File: src/rtl/alu_pkg.sv
// rtl/alu_pkg.sv - shared ALU operation codes and sequencer state encoding
//
// Purpose: ALU_Cnt operation codes shared between alu_control (producer) and
//          alu_seq (consumer), plus the alu_seq state encoding.
// Ports:   none (package).

package alu_pkg;

    localparam logic [2:0] ALU_ADD  = 3'b000;
    localparam logic [2:0] ALU_SUB  = 3'b001;
    localparam logic [2:0] ALU_SRA  = 3'b010;
    localparam logic [2:0] ALU_SLL  = 3'b011;
    localparam logic [2:0] ALU_SRL  = 3'b100;
    localparam logic [2:0] ALU_AND  = 3'b101;
    localparam logic [2:0] ALU_XOR  = 3'b110;
    localparam logic [2:0] ALU_PASS = 3'b111;

    typedef enum logic [1:0] {
        ST_IDLE  = 2'd0,
        ST_SHIFT = 2'd1,
        ST_DONE  = 2'd2
    } alu_state_e;

    function automatic logic is_shift_op(input logic [2:0] code);
        return (code == ALU_SRA) || (code == ALU_SLL) || (code == ALU_SRL);
    endfunction

endpackage

File: src/rtl/alu_shift_step.sv
// rtl/alu_shift_step.sv - combinational one-position shifter
//
// Purpose: shifts a value by exactly one bit position.
// Ports:
//   value_i   in   WIDTH  value to shift
//   dir_i     in   1      1 = left, 0 = right
//   arith_i   in   1      right shifts replicate the sign bit when set
//   result_o  out  WIDTH  shifted value

module alu_shift_step #(
    parameter int WIDTH = 32
) (
    input  logic [WIDTH-1:0] value_i,
    input  logic             dir_i,
    input  logic             arith_i,
    output logic [WIDTH-1:0] result_o
);

    logic fill_bit;

    assign fill_bit = arith_i & value_i[WIDTH-1];

    always_comb begin
        if (dir_i) begin
            result_o = {value_i[WIDTH-2:0], 1'b0};
        end else begin
            result_o = {fill_bit, value_i[WIDTH-1:1]};
        end
    end

endmodule

File: src/rtl/alu_seq.sv
// rtl/alu_seq.sv - sequential integer ALU with iterative shifter
//
// Purpose: executes ALU_Cnt operations accepted over a valid/ready handshake.
//          Logic/add/sub complete in one cycle; shifts take one cycle per bit.
// Ports:
//   clk        in   1      rising-edge clock
//   rst_n      in   1      asynchronous active-low reset
//   in_valid   in   1      operands and ALU_Cnt valid
//   in_ready   out  1      operation can be accepted this cycle
//   ALU_Cnt    in   3      operation code
//   A          in   WIDTH  operand A
//   B          in   WIDTH  operand B (shift amount in B[SHW-1:0])
//   out_valid  out  1      Result/Zero valid
//   out_ready  in   1      consumer accepts the result
//   Result     out  WIDTH  operation result
//   Zero       out  1      Result equals zero
//   busy       out  1      shift in progress

module alu_seq
    import alu_pkg::*;
#(
    parameter int WIDTH = 32,
    parameter int SHW   = 5
) (
    input  logic             clk,
    input  logic             rst_n,
    input  logic             in_valid,
    output logic             in_ready,
    input  logic [2:0]       ALU_Cnt,
    input  logic [WIDTH-1:0] A,
    input  logic [WIDTH-1:0] B,
    output logic             out_valid,
    input  logic             out_ready,
    output logic [WIDTH-1:0] Result,
    output logic             Zero,
    output logic             busy
);

    alu_state_e       state_q;
    logic [WIDTH-1:0] result_q;
    logic             zero_q;
    logic             out_valid_q;
    logic             busy_q;
    logic [SHW-1:0]   cnt_q;
    logic             dir_q;
    logic             arith_q;

    logic             accept;
    logic [SHW-1:0]   shamt;
    logic             start_shift;
    logic [WIDTH-1:0] op_result_d;
    logic [WIDTH-1:0] shift_result_d;

    // Combinational from out_ready so a held result and a new op can swap in one cycle.
    assign in_ready    = (state_q == ST_IDLE) | ((state_q == ST_DONE) & out_ready);
    assign accept      = in_valid & in_ready;
    assign shamt       = B[SHW-1:0];
    assign start_shift = is_shift_op(ALU_Cnt) && (shamt != '0);

    // Single-cycle result; shifts by zero degenerate to passing A through.
    always_comb begin
        op_result_d = A;
        case (ALU_Cnt)
            ALU_ADD: op_result_d = A + B;
            ALU_SUB: op_result_d = A - B;
            ALU_AND: op_result_d = A & B;
            ALU_XOR: op_result_d = A ^ B;
            default: op_result_d = A;
        endcase
    end

    alu_shift_step #(
        .WIDTH (WIDTH)
    ) u_shift_step (
        .value_i  (result_q),
        .dir_i    (dir_q),
        .arith_i  (arith_q),
        .result_o (shift_result_d)
    );

    always_ff @(posedge clk or negedge rst_n) begin
        if (!rst_n) begin
            state_q     <= ST_IDLE;
            result_q    <= '0;
            zero_q      <= 1'b1;
            out_valid_q <= 1'b0;
            busy_q      <= 1'b0;
            cnt_q       <= '0;
            dir_q       <= 1'b0;
            arith_q     <= 1'b0;
        end else if (accept) begin
            if (start_shift) begin
                state_q     <= ST_SHIFT;
                result_q    <= A;
                zero_q      <= (A == '0);
                cnt_q       <= shamt;
                dir_q       <= (ALU_Cnt == ALU_SLL);
                arith_q     <= (ALU_Cnt == ALU_SRA);
                out_valid_q <= 1'b0;
                busy_q      <= 1'b1;
            end else begin
                state_q     <= ST_DONE;
                result_q    <= op_result_d;
                zero_q      <= (op_result_d == '0);
                out_valid_q <= 1'b1;
                busy_q      <= 1'b0;
            end
        end else begin
            case (state_q)
                ST_SHIFT: begin
                    result_q <= shift_result_d;
                    zero_q   <= (shift_result_d == '0);
                    cnt_q    <= cnt_q - SHW'(1);
                    if (cnt_q == SHW'(1)) begin
                        state_q     <= ST_DONE;
                        out_valid_q <= 1'b1;
                        busy_q      <= 1'b0;
                    end
                end
                ST_DONE: begin
                    // in_valid with out_ready is handled by the accept branch above.
                    if (out_ready) begin
                        state_q     <= ST_IDLE;
                        out_valid_q <= 1'b0;
                    end
                end
                ST_IDLE: begin
                    state_q <= ST_IDLE;
                end
                default: begin
                    state_q     <= ST_IDLE;
                    out_valid_q <= 1'b0;
                    busy_q      <= 1'b0;
                end
            endcase
        end
    end

    assign Result    = result_q;
    assign Zero      = zero_q;
    assign out_valid = out_valid_q;
    assign busy      = busy_q;

endmodule
File: config.mk
export PLATFORM = ihp-sg13g2
export DESIGN_NAME = alu_seq
export DESIGN_NICKNAME = d
export VERILOG_FILES = /design/src/rtl/alu_pkg.sv /design/src/rtl/alu_shift_step.sv /design/src/rtl/alu_seq.sv
export SDC_FILE = /design/constraint.sdc
export NUM_CORES = 1
export LEC_CHECK = 0
export BUFFER_PORTS_ARGS = -buffer_cell sg13g2_buf_2
export CAP_MARGIN = 15
export CORE_ASPECT_RATIO = 1.75
export CORE_MARGIN = 20
export CORE_UTILIZATION = 31
export CTS_CLUSTER_DIAMETER = 150
export DETAILED_ROUTE_END_ITERATION = 7
export HOLD_SLACK_MARGIN = 0.08
export PLACE_DENSITY = 0.53
export SLEW_MARGIN = 15
export SYNTH_ARGS = -nofsm -noshare
export SYNTH_HDL_FRONTEND = slang
export SYNTH_HIERARCHICAL = 1
export SYNTH_SLANG_ARGS = --single-unit
export TNS_END_PERCENT = 10
File: constraint.sdc
create_clock -name clk -period 3.5 [get_ports clk]
set_input_delay 0.35 -clock clk [delete_from_list [all_inputs] [get_ports clk]]
set_output_delay 0.35 -clock clk [all_outputs]
set_load 0.03 [all_outputs]
After elaboration in Yosys (flattened, before gate mapping)
Index checks and enable logic that the tools add are counted.

operators by class
  equal/unequal tests = 14
  bitwise operators = 6
  multiply operators = 0
  order comparisons = 0
  reduce and logical (&&, ||, !) cells = 16
  shift-type cells = 0
  muxes and demuxes = 25
  divide/modulo/power cells = 0
  add/sub/neg operators = 3

operator list
  cell                                                                     count
  32-bit 2-to-1 mux                                                        4
  32-bit one-hot mux with 4 select lines                                   1
  32-bit logical NOT                                                       3
  32-bit adder                                                             1
  32-bit bitwise AND                                                       1
  32-bit subtractor                                                        1
  32-bit bitwise XOR                                                       1
  5-bit 2-to-1 mux                                                         3
  1-bit 2-to-1 mux                                                         10
  3-bit == test, second input constant                                     3
  2-bit 2-to-1 mux                                                         4
  2-bit AND reduction                                                      4
  3-bit by 2-bit == test with 1-bit output, second input constant          2
  3-bit inequality test, second input constant                             2
  5-bit by 1-bit == test with 1-bit output, second input constant          1
  5-bit nonzero test                                                       1
  5-bit by 1-bit subtractor with 5-bit output, second input constant       1
  2-bit by 1-bit inequality test with 1-bit output, second input constant  2
  2-bit one-hot mux with 2 select lines                                    1
  1-bit bitwise AND                                                        3
  3-bit by 1-bit == test with 1-bit output, second input constant          1
  3-bit logical NOT                                                        1
  1-bit one-hot mux with 3 select lines                                    1
  3-bit AND reduction                                                      1
  10 further kinds                                                         11

word-level totals
  latch bits = 0
  register bits after elaboration = 44
  RAM bits = 0
  output and inout bits = 36
  memory bits (read-only) = 0
  input port bits = 71
  logic and storage cells = 72
  memories = 0

Logic depth before layout (Yosys ltp)
Gate-level depths: netlist (run 1).

  depth after elaboration = 6
  gate-level depth with buffers = 27
  depth with buffers taken out = 21

Modules after synthesis
Netlist (run 1), hierarchy kept.

modules (own cells, without submodules)
  module          sequential area each (µm²)  cells each  area each (µm²)  instances
  alu_seq         2155.5                      1260        13900.4          1
  alu_shift_step  0.0                         38          763.9            1

Worst setup path before layout (run 1)
Ideal clock, no wire load.

  kind = input -> register
  start point = in B[1]
  end point = reg zero_q (netlist: Zero)
  buffers on the path = 6
  path slack = -87 ps
  stages on the path = 27
  data arrival time = 3455 ps
  cells stage by stage = buf_8 > or4_1 > buf_4 > or4_1 > buf_4 > or4_1 > buf_1 > nand2_1 > xor2_1 > buf_2 > o21ai_1 > or2_1 > o21ai_1 > a21o_1 > buf_8 > and2_2 > xnor2_1 > mux2_1 > nand2_1 > a22oi_1 > nor4_1 > and3_1 > nand4_1 > nor4_1 > nand4_1 > nor4_2 > a22oi_1

on the way
  longest elaborated chain between the ends = 5
  elaborated cells on any way between the ends = 10
  classes of those cells = add/sub: 2; mux: 3; bitwise: 2; reduce/logical: 3

ends and longest elaborated chain
  item                                             RTL line        RTL
  from (decl)                                      alu_seq.sv:31   input logic [WIDTH-1:0] B,
  32-bit subtractor, or another cell as far along  alu_seq.sv:65   ALU_SUB: op_result_d = A - B;
  32-bit one-hot mux with 4 select lines           alu_seq.sv:63   case (ALU_Cnt)
  32-bit logical NOT                               alu_seq.sv:104  zero_q <= (op_result_d == '0);
  1-bit 2-to-1 mux (*)                             alu_seq.sv:92   if (start_shift) begin
  1-bit 2-to-1 mux (*)                             alu_seq.sv:91   end else if (accept) begin
  to (signal assigned)                             alu_seq.sv:95   zero_q <= (A == '0);
  to (signal assigned)                             alu_seq.sv:104
  to (signal assigned)                             alu_seq.sv:112  zero_q <= (shift_result_d == '0);
  to (decl)                                        alu_seq.sv:41   logic zero_q;

Mark *: on every way between the ends. The rest lies on a longest branch, timed or not.
A chain may end at the register's enable or synchronous reset.

Worst setup path after layout (run 1)
Same ends and word-level chain as after synthesis.

==> results of run 1 <==
area by class of cell:
class	count	area (um2)	share of cell area
inverter	62	337	0.0189
clock buffer	9	408	0.0229
sequential	44	2160	0.121
clock inverter	4	21.8	0.00122
multi-input combinational	1057	11000	0.614
timing repair buffer	485	3960	0.222
registers in the layout (all words and copies together) (netlist names):
register	cells
state_q	2
Zero	1
dir_q	1
cnt_q	5
out_valid	1
busy	1
Result	32
arith_q	1
routing by layer:
| metal | global-route usage | vias up |
|---|---|---|
| Metal1 | - | 5362 |
| Metal2 | 0.248 | 4970 |
| Metal3 | 0.109 | 453 |
| Metal4 | 0.00295 | 8 |
| Metal5 | 0 | - |
metrics by stage:
step / total power, mW / instance area, um2 / hold WS, ns / TNS, ns
finish: 3.42 / 17800 / 0.286 / -0.355
detailed placement: 2.87 / 17200 / 0.282 / -1.07
global placement: 2.86 / 17200 / 0.278 / -0.996
floorplan: 2.33 / 14700 / 0.278 / 0
global route: 3.64 / 17800 / 0.304 / -1.35
CTS: 3.42 / 17700 / 0.290 / -0.218
worst max-delay path, cell delays in order:
cell      delay, ns
buf_2          0.07
or4_1          0.23
buf_8          0.10
nor3_2         0.20
buf_1          0.12
a21oi_1        0.07
xnor2_1        0.13
buf_4          0.10
a221oi_1       0.14
nand2_1        0.11
a21o_1         0.19
a221oi_1       0.24
nor2_2         0.10
a221oi_1       0.24
nor4_2         0.09
nand4_1        0.06
nand4_1        0.19
o21ai_1        0.19
a21oi_2        0.10
a21oi_2        0.07
xnor2_1        0.10
mux2_1         0.18
a221oi_1       0.18
nor4_2         0.09
a22oi_1        0.08
report_power, final:
group	internal [mW]	switching (mW)	total [mW]
combinational	0.745	0.988	1.73
clock	0.376	0.159	0.537
sequential	1.00	0.147	1.15
synth_stat cells, drive strengths merged:
master,count
nand2,127
nand4,22
and2,40
inv,62
nor2b,15
a221oi,46
a21o,32
a22oi,40
buf,135
mux2,52
nand3,47
or4,9
nand2b,30
and4,3
xnor2,57
o21ai,184
or2,19
nand3b,1
or3,10
and3,15
nor4,39
xor2,17
nor3,42
dfrbpq,44
nor2,101
a21oi,109
worst paths after layout:
path / to / start / depth (start not counted)
min in group asynchronous: cnt_q[0] / rst_n / 1
setup / recovery: Zero / B[1] / 25
max in group asynchronous: Result[21] / rst_n / 4
setup reg to reg: Zero / state_q[1] / 16
hold reg to reg: busy / busy / 2
hold / removal: busy / busy / 2
kinds of logic after synthesis:
group,after synthesis,synth area share
and+or+nand+nor,520,0.320
AOI/OAI and AO/OA,411,0.286
buffers and inverters,197,0.109
xor gates and xnor gates,74,0.0732
muxes,52,0.0647
DFF,44,0.147
timing repair:
item                       4_1_cts  5_1_grt
resized for setup                5       11
setup buffers                    1       11
pin swaps                        6       33
hold buffers                     0        0
setup endpoints to repair        3        6
placed cells by master, fill, tap and decap left out, types with 41 or more instances in the layout:
cell,count
buf_1,336
o21ai_1,184
buf_2,135
nand2_1,126
a21oi_1,101
nor2_1,96
inv_1,66
xnor2_1,57
mux2_1,49
nand3_1,47
a221oi_1,46
dfrbpq_1,44
nor3_1,41
==> summary.txt, run 1 <==
Status
  – Status: complete, but fails checks
  – Failing checks: setup timing

Power and ir drop
  – Worst vdd ir: 3.90 mV
  – Static leakage: 1830 nW
  – Pwr/cell area: 192 nW/um2

Synth
  – Synth unique cells: 36
  – Synth warnings: 4
  – Syn Std Cell Area: 14700 um2
  – Synthesized Nets: 1369
  – Seq/Total Area, Yosys: 0.147
  – Post-synthesis cell count: 1298
  – Largest area contributor in the synthesized netlist: dfrbpq_1
  – FF+latch count, synth: 44
  – Synth top area share: 0.147
  – Ranking of synthesized cells by area: dfrbpq_1 (15%), o21ai_1 (11%), a21oi_1 (6.4%)
  – Synth Area per Inst: 11.3 um2

Route
  – Vias per Instance: 6.50
  – Metal3 routed WL: 16.4 mm
  – Routed Wire Length: 44.4 mm
  – Avg WL per Cell: 26.7 um
  – DRC: 0
  – Initial DRC count: 829
  – ANT nets after route: 0
  – Pre-antenna DRT Iters: 5
  – Top sig layer: Metal5
  – WL Metal4: 3.47 mm
  – Vias post-DR: 10800
  – DRT Metal2 WL: 24.5 mm

Placed design
  – Placer Congestion: 0.504
  – Hpwl dp: 38.1 mm
  – DP Cell Count: 1636
  – I/O Buffers: 106
  – Worst slack at placement: -0.352 ns

Worst setup path
  – WS Path Type: in2reg
  – CP Launch Type: input pin
  – Critical Path End Type: register
  – CP arrival: 3.72 ns
  – Required time of the worst setup path: 3.53 ns
  – Max FO, Critical Path: 5
  – R2r setup slk: 1.07 ns

Timing
  – Crit path time final: 3.68 ns
  – Final WS setup: -0.180 ns
  – RSZ-0062 raised after global routing: yes
  – Max Clock Skew: 0.00106 ns
  – Slew Limit Headroom: 0.861
  – Count of final setup violators: 3
  – Pins Over Slew Limit: 0
  – Least-Margin Pin Slew: 0.350 ns
  – Fin crit share: 1.05
  – Pins over their fanout limit: 0
  – F_max: 272 MHz
  – Hold Fails Final Rpt: 0

Global route
  – Vias in the first global route: 9846
  – Initial antenna violation count: 0
  – First-pass GRT wire length: 67.4 mm
  – Overall routing resource usage: 0.0858
  – Maximum number of pins on one net before global-route repair: 9
  – Congestion Overflow GR: 0

Clock network
  – Clock latency on the worst-skew pair: 0.16 ns
  – Clock slew at reported path FFs: 0.02 ns
  – Sink Count: 44
  – CTS tree: done
  – Clk buf depth: 2
  – Num CTS Buffers: 9
  – Clock root buffer: buf_16
  – H-tree depth: 3

Die
  – Rows: 75
  – Core area: 46500 um2
  – Initial Utilization: 0.315
  – DIE AREA: 67000 um2
  – Die W: 204 um
  – Tap cells: 0
  – Io pins: 107
  – Die boundary height: 328 um

Hold path
  – Worst Hold Class: reg2reg

Layout
  – Diode count: 0
  – Final core occ: 0.383
  – Ratio of cells with drive above 1 in the final layout: 0.114
  – Fillers: 3280
  – Post-route insts no fill: 1661
  – P&R area growth vs syn: 21.7%
  – Final nets: 1730

Job
  – Max-Cap Viols: 0
No activity file was read; power rests on OpenSTA's default activity.
==> run 2, diff against run 1 <==
Settings changed: RECOVER_POWER set to 50.
==> run 2 against run 1 <==
Net effect: the flow still finishes with violations (setup timing); global-route usage stayed put; first-iteration DRC count increased by 5.3%; clock power barely moved; critical endpoint unchanged; largest power group unchanged.
==> summary.txt, run 2 (synthesis results as in run 1) <==
Status
  – Status: complete, but fails checks
  – Failing checks: setup timing

Layout
  – Most common cell after layout, fill and taps aside: buf_1
  – Max FFs per register: 32 (unchanged)
  – Final Instance Area: 17800 um2 (-0.37%)
  – P&R area growth vs syn: 21.2%
  – Final core occ: 0.382 (-0.00140)
  – Ratio of cells with drive above 1 in the final layout: 0.0921 (-0.0217)
  – Commonest cells after routing, fill and taps aside: buf_1 (372), o21ai_1 (184), nand2_1 (126)
  – Final nets: 1730 (unchanged)
  – Diode count: 0 (unchanged)

Timing
  – Fin crit share: 1.06 (+0.00427)
  – RSZ-0062 raised after global routing: yes
  – Pins Over Slew Limit: 0 (unchanged)
  – Least-Margin Pin Slew: 0.346 ns (-0.00341 ns)
  – Final WS setup: -0.195 ns (-0.0150 ns)
  – F_max: 271 MHz (-0.40%)
  – Pins over their fanout limit: 0 (unchanged)
  – Crit path time final: 3.70 ns (+0.0150 ns)
  – Count of final setup violators: 3 (unchanged)
  – Slew Limit Headroom: 0.862 (+0.00136)
  – Max Clock Skew: 0.00108 ns (+0.0000181 ns)
  – Hold Fails Final Rpt: 0 (unchanged)

Worst setup path
  – Delay of the slowest critical-path stage: 0.25 ns (about the same)
  – CP arrival: 3.73 ns (about the same)
  – CP dominant cell by count: a221oi_1
  – Required time of the worst setup path: 3.53 ns (about the same)
  – Max FO, Critical Path: 5 (unchanged)
  – Crit path max-delay cell type: a221oi_1
  – CP delay by family, top: compound AO/OA/AOI/OAI gates
  – WS Path Type: in2reg
  – Critical Path End Type: register
  – CP Launch Type: input pin
  – CP bufs+invs: 4 (unchanged)

Clock network
  – CTS tree: done
  – Sink Count: 44 (unchanged)
  – Clk buf depth: 2 (unchanged)
  – H-tree depth: 3 (unchanged)
  – Clock root buffer: buf_16
  – Clock latency on the worst-skew pair: 0.16 ns (about the same)
  – Clock slew at reported path FFs: 0.02 ns (about the same)
  – Num CTS Buffers: 9 (unchanged)
  – Number of hold buffers added after CTS: 0 (unchanged)

Route
  – Vias per Instance: 6.51 (+0.16%)
  – Routed Wire Length: 44.3 mm (-0.27%)
  – DRC: 0 (unchanged)
  – Initial DRC count: 873 (+5.3%)
  – Vias post-DR: 10800 (+0.16%)
  – ANT nets after route: 0 (unchanged)
  – Pre-antenna DRT Iters: 6 (+1)
  – Avg WL per Cell: 26.7 um (-0.27%)

Power and ir drop
  – Static leakage: 1830 nW (about the same)
  – Total power: 3.37 mW (-1.4%)
  – Pwr/cell area: 190 nW/um2 (-0.99%)
  – Worst vdd ir: 2.81 mV (-28%)

Global route
  – Overall routing resource usage: 0.0858 (unchanged)
  – First-pass GRT wire length: 67.4 mm (unchanged)
  – Congestion Overflow GR: 0 (unchanged)
  – Vias in the first global route: 9846 (unchanged)
  – Maximum number of pins on one net before global-route repair: 9 (unchanged)
  – Initial antenna violation count: 0 (unchanged)

Die
  – Rows: 75 (unchanged)
  – DIE AREA: 67000 um2 (unchanged)
  – Die boundary height: 328 um (unchanged)
  – Tap cells: 0 (unchanged)
  – Initial Utilization: 0.315 (unchanged)
  – Core area: 46500 um2 (unchanged)
  – Die W: 204 um (unchanged)
  – Io pins: 107 (unchanged)

Hold path
  – Worst Hold Class: reg2reg

Placed design
  – DP Area: 17200 um2 (unchanged)
  – I/O Buffers: 106 (unchanged)
  – Worst slack at placement: -0.352 ns (unchanged)
  – Placer Congestion: 0.504 (unchanged)
  – Hpwl dp: 38.1 mm (unchanged)

Job
  – Max-Cap Viols: 0 (unchanged)
## run 2: worst register-to-register path, stage delays in order, from the launching register on
cell and delay, ns:
dfrbpq_1 0.19, nand2b_1 0.07, nor2b_1 0.15, nand2_1 0.17
a21oi_1 0.13, nor2b_1 0.15, nand4_1 0.13, nor4_1 0.18
nand4_1 0.14, buf_2 0.12, nor4_2 0.12, and3_1 0.15
nand4_1 0.11, nor4_1 0.13, nand4_1 0.15, nor4_2 0.11
a22oi_1 0.07
## run 2: power by group
group	total (mW)	internal, mW	switching, mW
Combinational	1.70	0.710	0.986
Sequential	1.14	1.00	0.141
Clock	0.534	0.376	0.156
Total	3.37	2.09	1.28
## run 2: routing by layer
| layer | global-route usage | wire, um |
|---|---|---|
| Metal2 | 0.248 | 24400 |
| Metal3 | 0.109 | 16300 |
| Metal4 | 0.00295 | 3560 |
| Metal5 | 0 | 48 |
## run 2: cell type report
cell class / count / area (um2)
flip-flops and latches: 44 / 2160
clock buffers: 9 / 408
inverters: 62 / 337
repair buffers: 485 / 3890
fillers: 3290 / 28800
clock inverters: 4 / 21.8
multi-input cells: 1057 / 11000
## run 2: final timing paths
path                              end  slack (ns)  cells after the start        from
min reg2reg                      busy        0.28                      2        busy
min in group asynchronous    cnt_q[0]        0.52                      1       rst_n
max reg2reg                      Zero        1.09                     16  state_q[1]
max                              Zero       -0.20                     25        B[1]
max in group asynchronous  Result[21]        2.24                      4       rst_n
min                              busy        0.28                      2        busy
## run 2: through the flow
stage | TNS, ns | instances | hold slack [ns]
global route | -1.35 | 1661 | 0.302
floorplan | 0 | 1298 | 0.278
detailed placement | -1.07 | 1636 | 0.282
global placement | -0.996 | 1636 | 0.278
finish | -0.399 | 1661 | 0.283
CTS | -0.218 | 1650 | 0.290
## run 2: repair_timing
| action | in CTS | in global routing |
|---|---|---|
| pin swaps | 6 | 33 |
| setup buffers | 1 | 11 |
| endpoints found under the setup margin | 3 | 6 |
| resized for setup | 5 | 11 |
==> run 3, diff against run 2 <==
Settings changed: CTS_BUF_LIST set to sg13g2_buf_16, PLACE_DENSITY 0.53 to 0.57.
==> run 3 against run 2 <==
Net effect: the run still ends with setup timing unresolved; sequential share of layout area barely moved; first-iteration DRC count rose by 7.0%; clock-buffer cell count did not move; final cell count fell by 1.0%; register-to-register slack got worse by 0.07 ns; largest cell class unchanged; combinational power barely moved; via count rose by 0.59%; final area rose by 0.20%; hold slack got worse by 0.0021 ns; global-route usage barely moved; largest power group unchanged; clock power fell by 1%.
==> summary.txt, run 3 (synthesis results as in run 1) <==
Die
  – Die W: 204 um (unchanged)
  – Core area: 46500 um2 (unchanged)
  – Tap cells: 0 (unchanged)
  – Initial Utilization: 0.315 (unchanged)
  – Die boundary height: 328 um (unchanged)
  – DIE AREA: 67000 um2 (unchanged)
  – Rows: 75 (unchanged)
  – Io pins: 107 (unchanged)

Route
  – DRC: 0 (unchanged)
  – Pre-antenna DRT Iters: 5 (-1)
  – Initial DRC count: 934 (+7.0%)
  – Avg WL per Cell: 26.9 um (+0.86%)
  – Vias post-DR: 10900 (+0.59%)
  – ANT nets after route: 0 (unchanged)
  – Routed Wire Length: 44.2 mm (-0.17%)
  – Vias per Instance: 6.61 (+1.6%)

Clock network
  – Number of hold buffers added after CTS: 0 (unchanged)
  – Sink Count: 44 (unchanged)
  – H-tree depth: 3 (unchanged)
  – Clk buf depth: 2 (unchanged)
  – Clock latency on the worst-skew pair: 0.16 ns (about the same)
  – Clock slew at reported path FFs: 0.02 ns (about the same)
  – CTS tree: done
  – Clock root buffer: buf_16
  – Num CTS Buffers: 9 (unchanged)

Power and ir drop
  – P_int: 2.08 mW (about the same)
  – Logic pwr share: 0.505 (+0.002)
  – Total power: 3.37 mW (about the same)
  – Net Sw Frac: 0.382 (+0.000908)
  – Sequential power share: 0.338 (about the same)
  – Static leakage: 1850 nW (+1.1%)
  – Clk network pwr share: 0.156 (-0.002)
  – Psw: 1.29 mW (+0.30%)
  – Worst vdd ir: 2.61 mV (-6.9%)
  – Pwr/cell area: 189 nW/um2 (-0.14%)

Timing
  – Least-Margin Pin Slew: 0.407 ns (+0.0609 ns)
  – Fin Setup TNS: -0.237 ns (+0.162 ns)
  – Crit path time final: 3.62 ns (-0.0745 ns)
  – Hold Fails Final Rpt: 0 (unchanged)
  – Count of final setup violators: 3 (unchanged)
  – Pins over their fanout limit: 0 (unchanged)
  – Max Clock Skew: 0.00494 ns (+0.00386 ns)
  – RSZ-0062 raised after global routing: yes
  – Slew Limit Headroom: 0.838 (-0.0243)
  – Pins Over Slew Limit: 0 (unchanged)
  – Fin crit share: 1.03 (-0.0213)
  – F_max: 276 MHz (+2.1%)
  – Final WS setup: -0.121 ns (+0.0745 ns)

Global route
  – First-pass GRT wire length: 67.0 mm (-0.53%)
  – Vias in the first global route: 9655 (-1.9%)
  – Overall routing resource usage: 0.0854 (-0.000433)
  – Maximum number of pins on one net before global-route repair: 9 (unchanged)
  – Initial antenna violation count: 0 (unchanged)
  – Congestion Overflow GR: 0 (unchanged)

Layout
  – Ratio of cells with drive above 1 in the final layout: 0.0985 (+0.00643)
  – P&R area growth vs syn: 21.5%
  – Final Instance Area: 17800 um2 (+0.20%)
  – Max FFs per register: 32 (unchanged)
  – Diode count: 0 (unchanged)
  – Commonest cells after routing, fill and taps aside: buf_1 (351), o21ai_1 (184), nand2_1 (126)
  – Post-route insts no fill: 1644 (-1.0%)
  – Most common cell after layout, fill and taps aside: buf_1
  – Final nets: 1713 (-0.98%)

Status
  – Failing checks: setup timing
  – Status: complete, but fails checks

Worst setup path
  – CP Launch Type: input pin
  – Worst Setup SP: B[1]
  – Max FO, Critical Path: 6 (+1)
  – WS Path Type: in2reg
  – Required time of the worst setup path: 3.53 ns (about the same)
  – CP arrival: 3.65 ns (-0.08 ns)
  – Critical Path End Type: register
  – RR Startpoint: state_q[1]

Placed design
  – I/O Buffers: 106 (unchanged)
  – Placer Congestion: 0.500 (-0.83%)
  – DP Area: 17100 um2 (-0.71%)
  – Hpwl dp: 37.8 mm (-0.89%)
  – Worst slack at placement: -0.376 ns (-0.0244 ns)
  – DP Cell Count: 1609 (-1.7%)

Hold path
  – Startpoint of the worst hold path: busy
  – Worst Hold Class: reg2reg

Job
  – Max-Cap Viols: 0 (unchanged)
-- run 3: cell types whose count changed in the layout (fill, tap and decap cells not counted) --
cell | previous run | this run
nor3_2 | 1 | 3
nor2_2 | 5 | 3
nor4_2 | 11 | 14
nor4_1 | 28 | 25
buf_16 | 9 | 11
buf_8 | 10 | 12
a21oi_1 | 101 | 99
nor2_1 | 96 | 98
a21oi_2 | 8 | 10
buf_1 | 372 | 351
nor3_1 | 41 | 39
-- run 3: area by class of cell --
class,count,area [um2]
clock buffers,9,408
clock inverters,4,21.8
fillers,3194,28700
inverters,62,337
multi-input cells,1057,11000
flip-flops and latches,44,2160
repair buffers,468,3880
-- run 3: what timing repair did --
item / CTS / global route
pin swaps: 20 / 43
setup buffers: 10 / 12
endpoints found under the setup margin: 4 / 5
gates cloned: 0 / 0
hold endpoints to repair: 0 / 0
resized for setup: 11 / 14
-- run 3: critical path, cell delays in order --
cell and delay [ns]:
buf_2 0.07, or4_1 0.21, buf_4 0.11, or4_1 0.29, or4_1 0.20, nand2_1 0.06
xor2_1 0.18, o21ai_1 0.10, or2_1 0.12, o21ai_1 0.18, a21o_1 0.21, and2_2 0.15
xnor2_1 0.13, mux2_1 0.19, nand2_1 0.04, a22oi_1 0.10, nor4_2 0.16, and3_1 0.15
nand4_1 0.12, nor4_1 0.17, nand4_1 0.15, nor4_2 0.14, a22oi_1 0.07
-- run 3: power by group through the flow --
| stage | Combinational, mW | Sequential (mW) | Clock (mW) |
|---|---|---|---|
| final | 1.70 | 1.14 | 0.527 |
| after detailed placement | 1.72 | 1.15 | 0 |
| after global placement | 1.70 | 1.15 | 0 |
| after CTS | 1.73 | 1.14 | 0.530 |
| after global routing | 1.88 | 1.17 | 0.548 |
| after floorplan | 1.07 | 1.26 | 0 |
-- run 3: per-stage QoR --
| step | utilization | hold WS, ns |
|---|---|---|
| after floorplan | - | 0.278 |
| after global placement | 0.367 | 0.291 |
| after detailed placement | 0.367 | 0.284 |
| after CTS | 0.380 | 0.292 |
| after global routing | 0.383 | 0.314 |
| final | 0.383 | 0.281 |
-- run 3: routing by layer --
metal   wire length, um  global-route usage
Metal3            16200               0.107
Metal4             4060             0.00426
Metal5                0                   0
Metal2            23900               0.247
-- run 3: worst paths after layout --
kind,depth (start not counted),slack (ns),endpoint
worst max-delay path,23,-0.12,Zero
worst min-delay path,2,0.28,busy
worst max register to register,15,1.02,Zero
worst min register to register,2,0.28,busy
max in group asynchronous,4,2.31,Result[17]
min in group asynchronous,1,0.42,state_q[1]
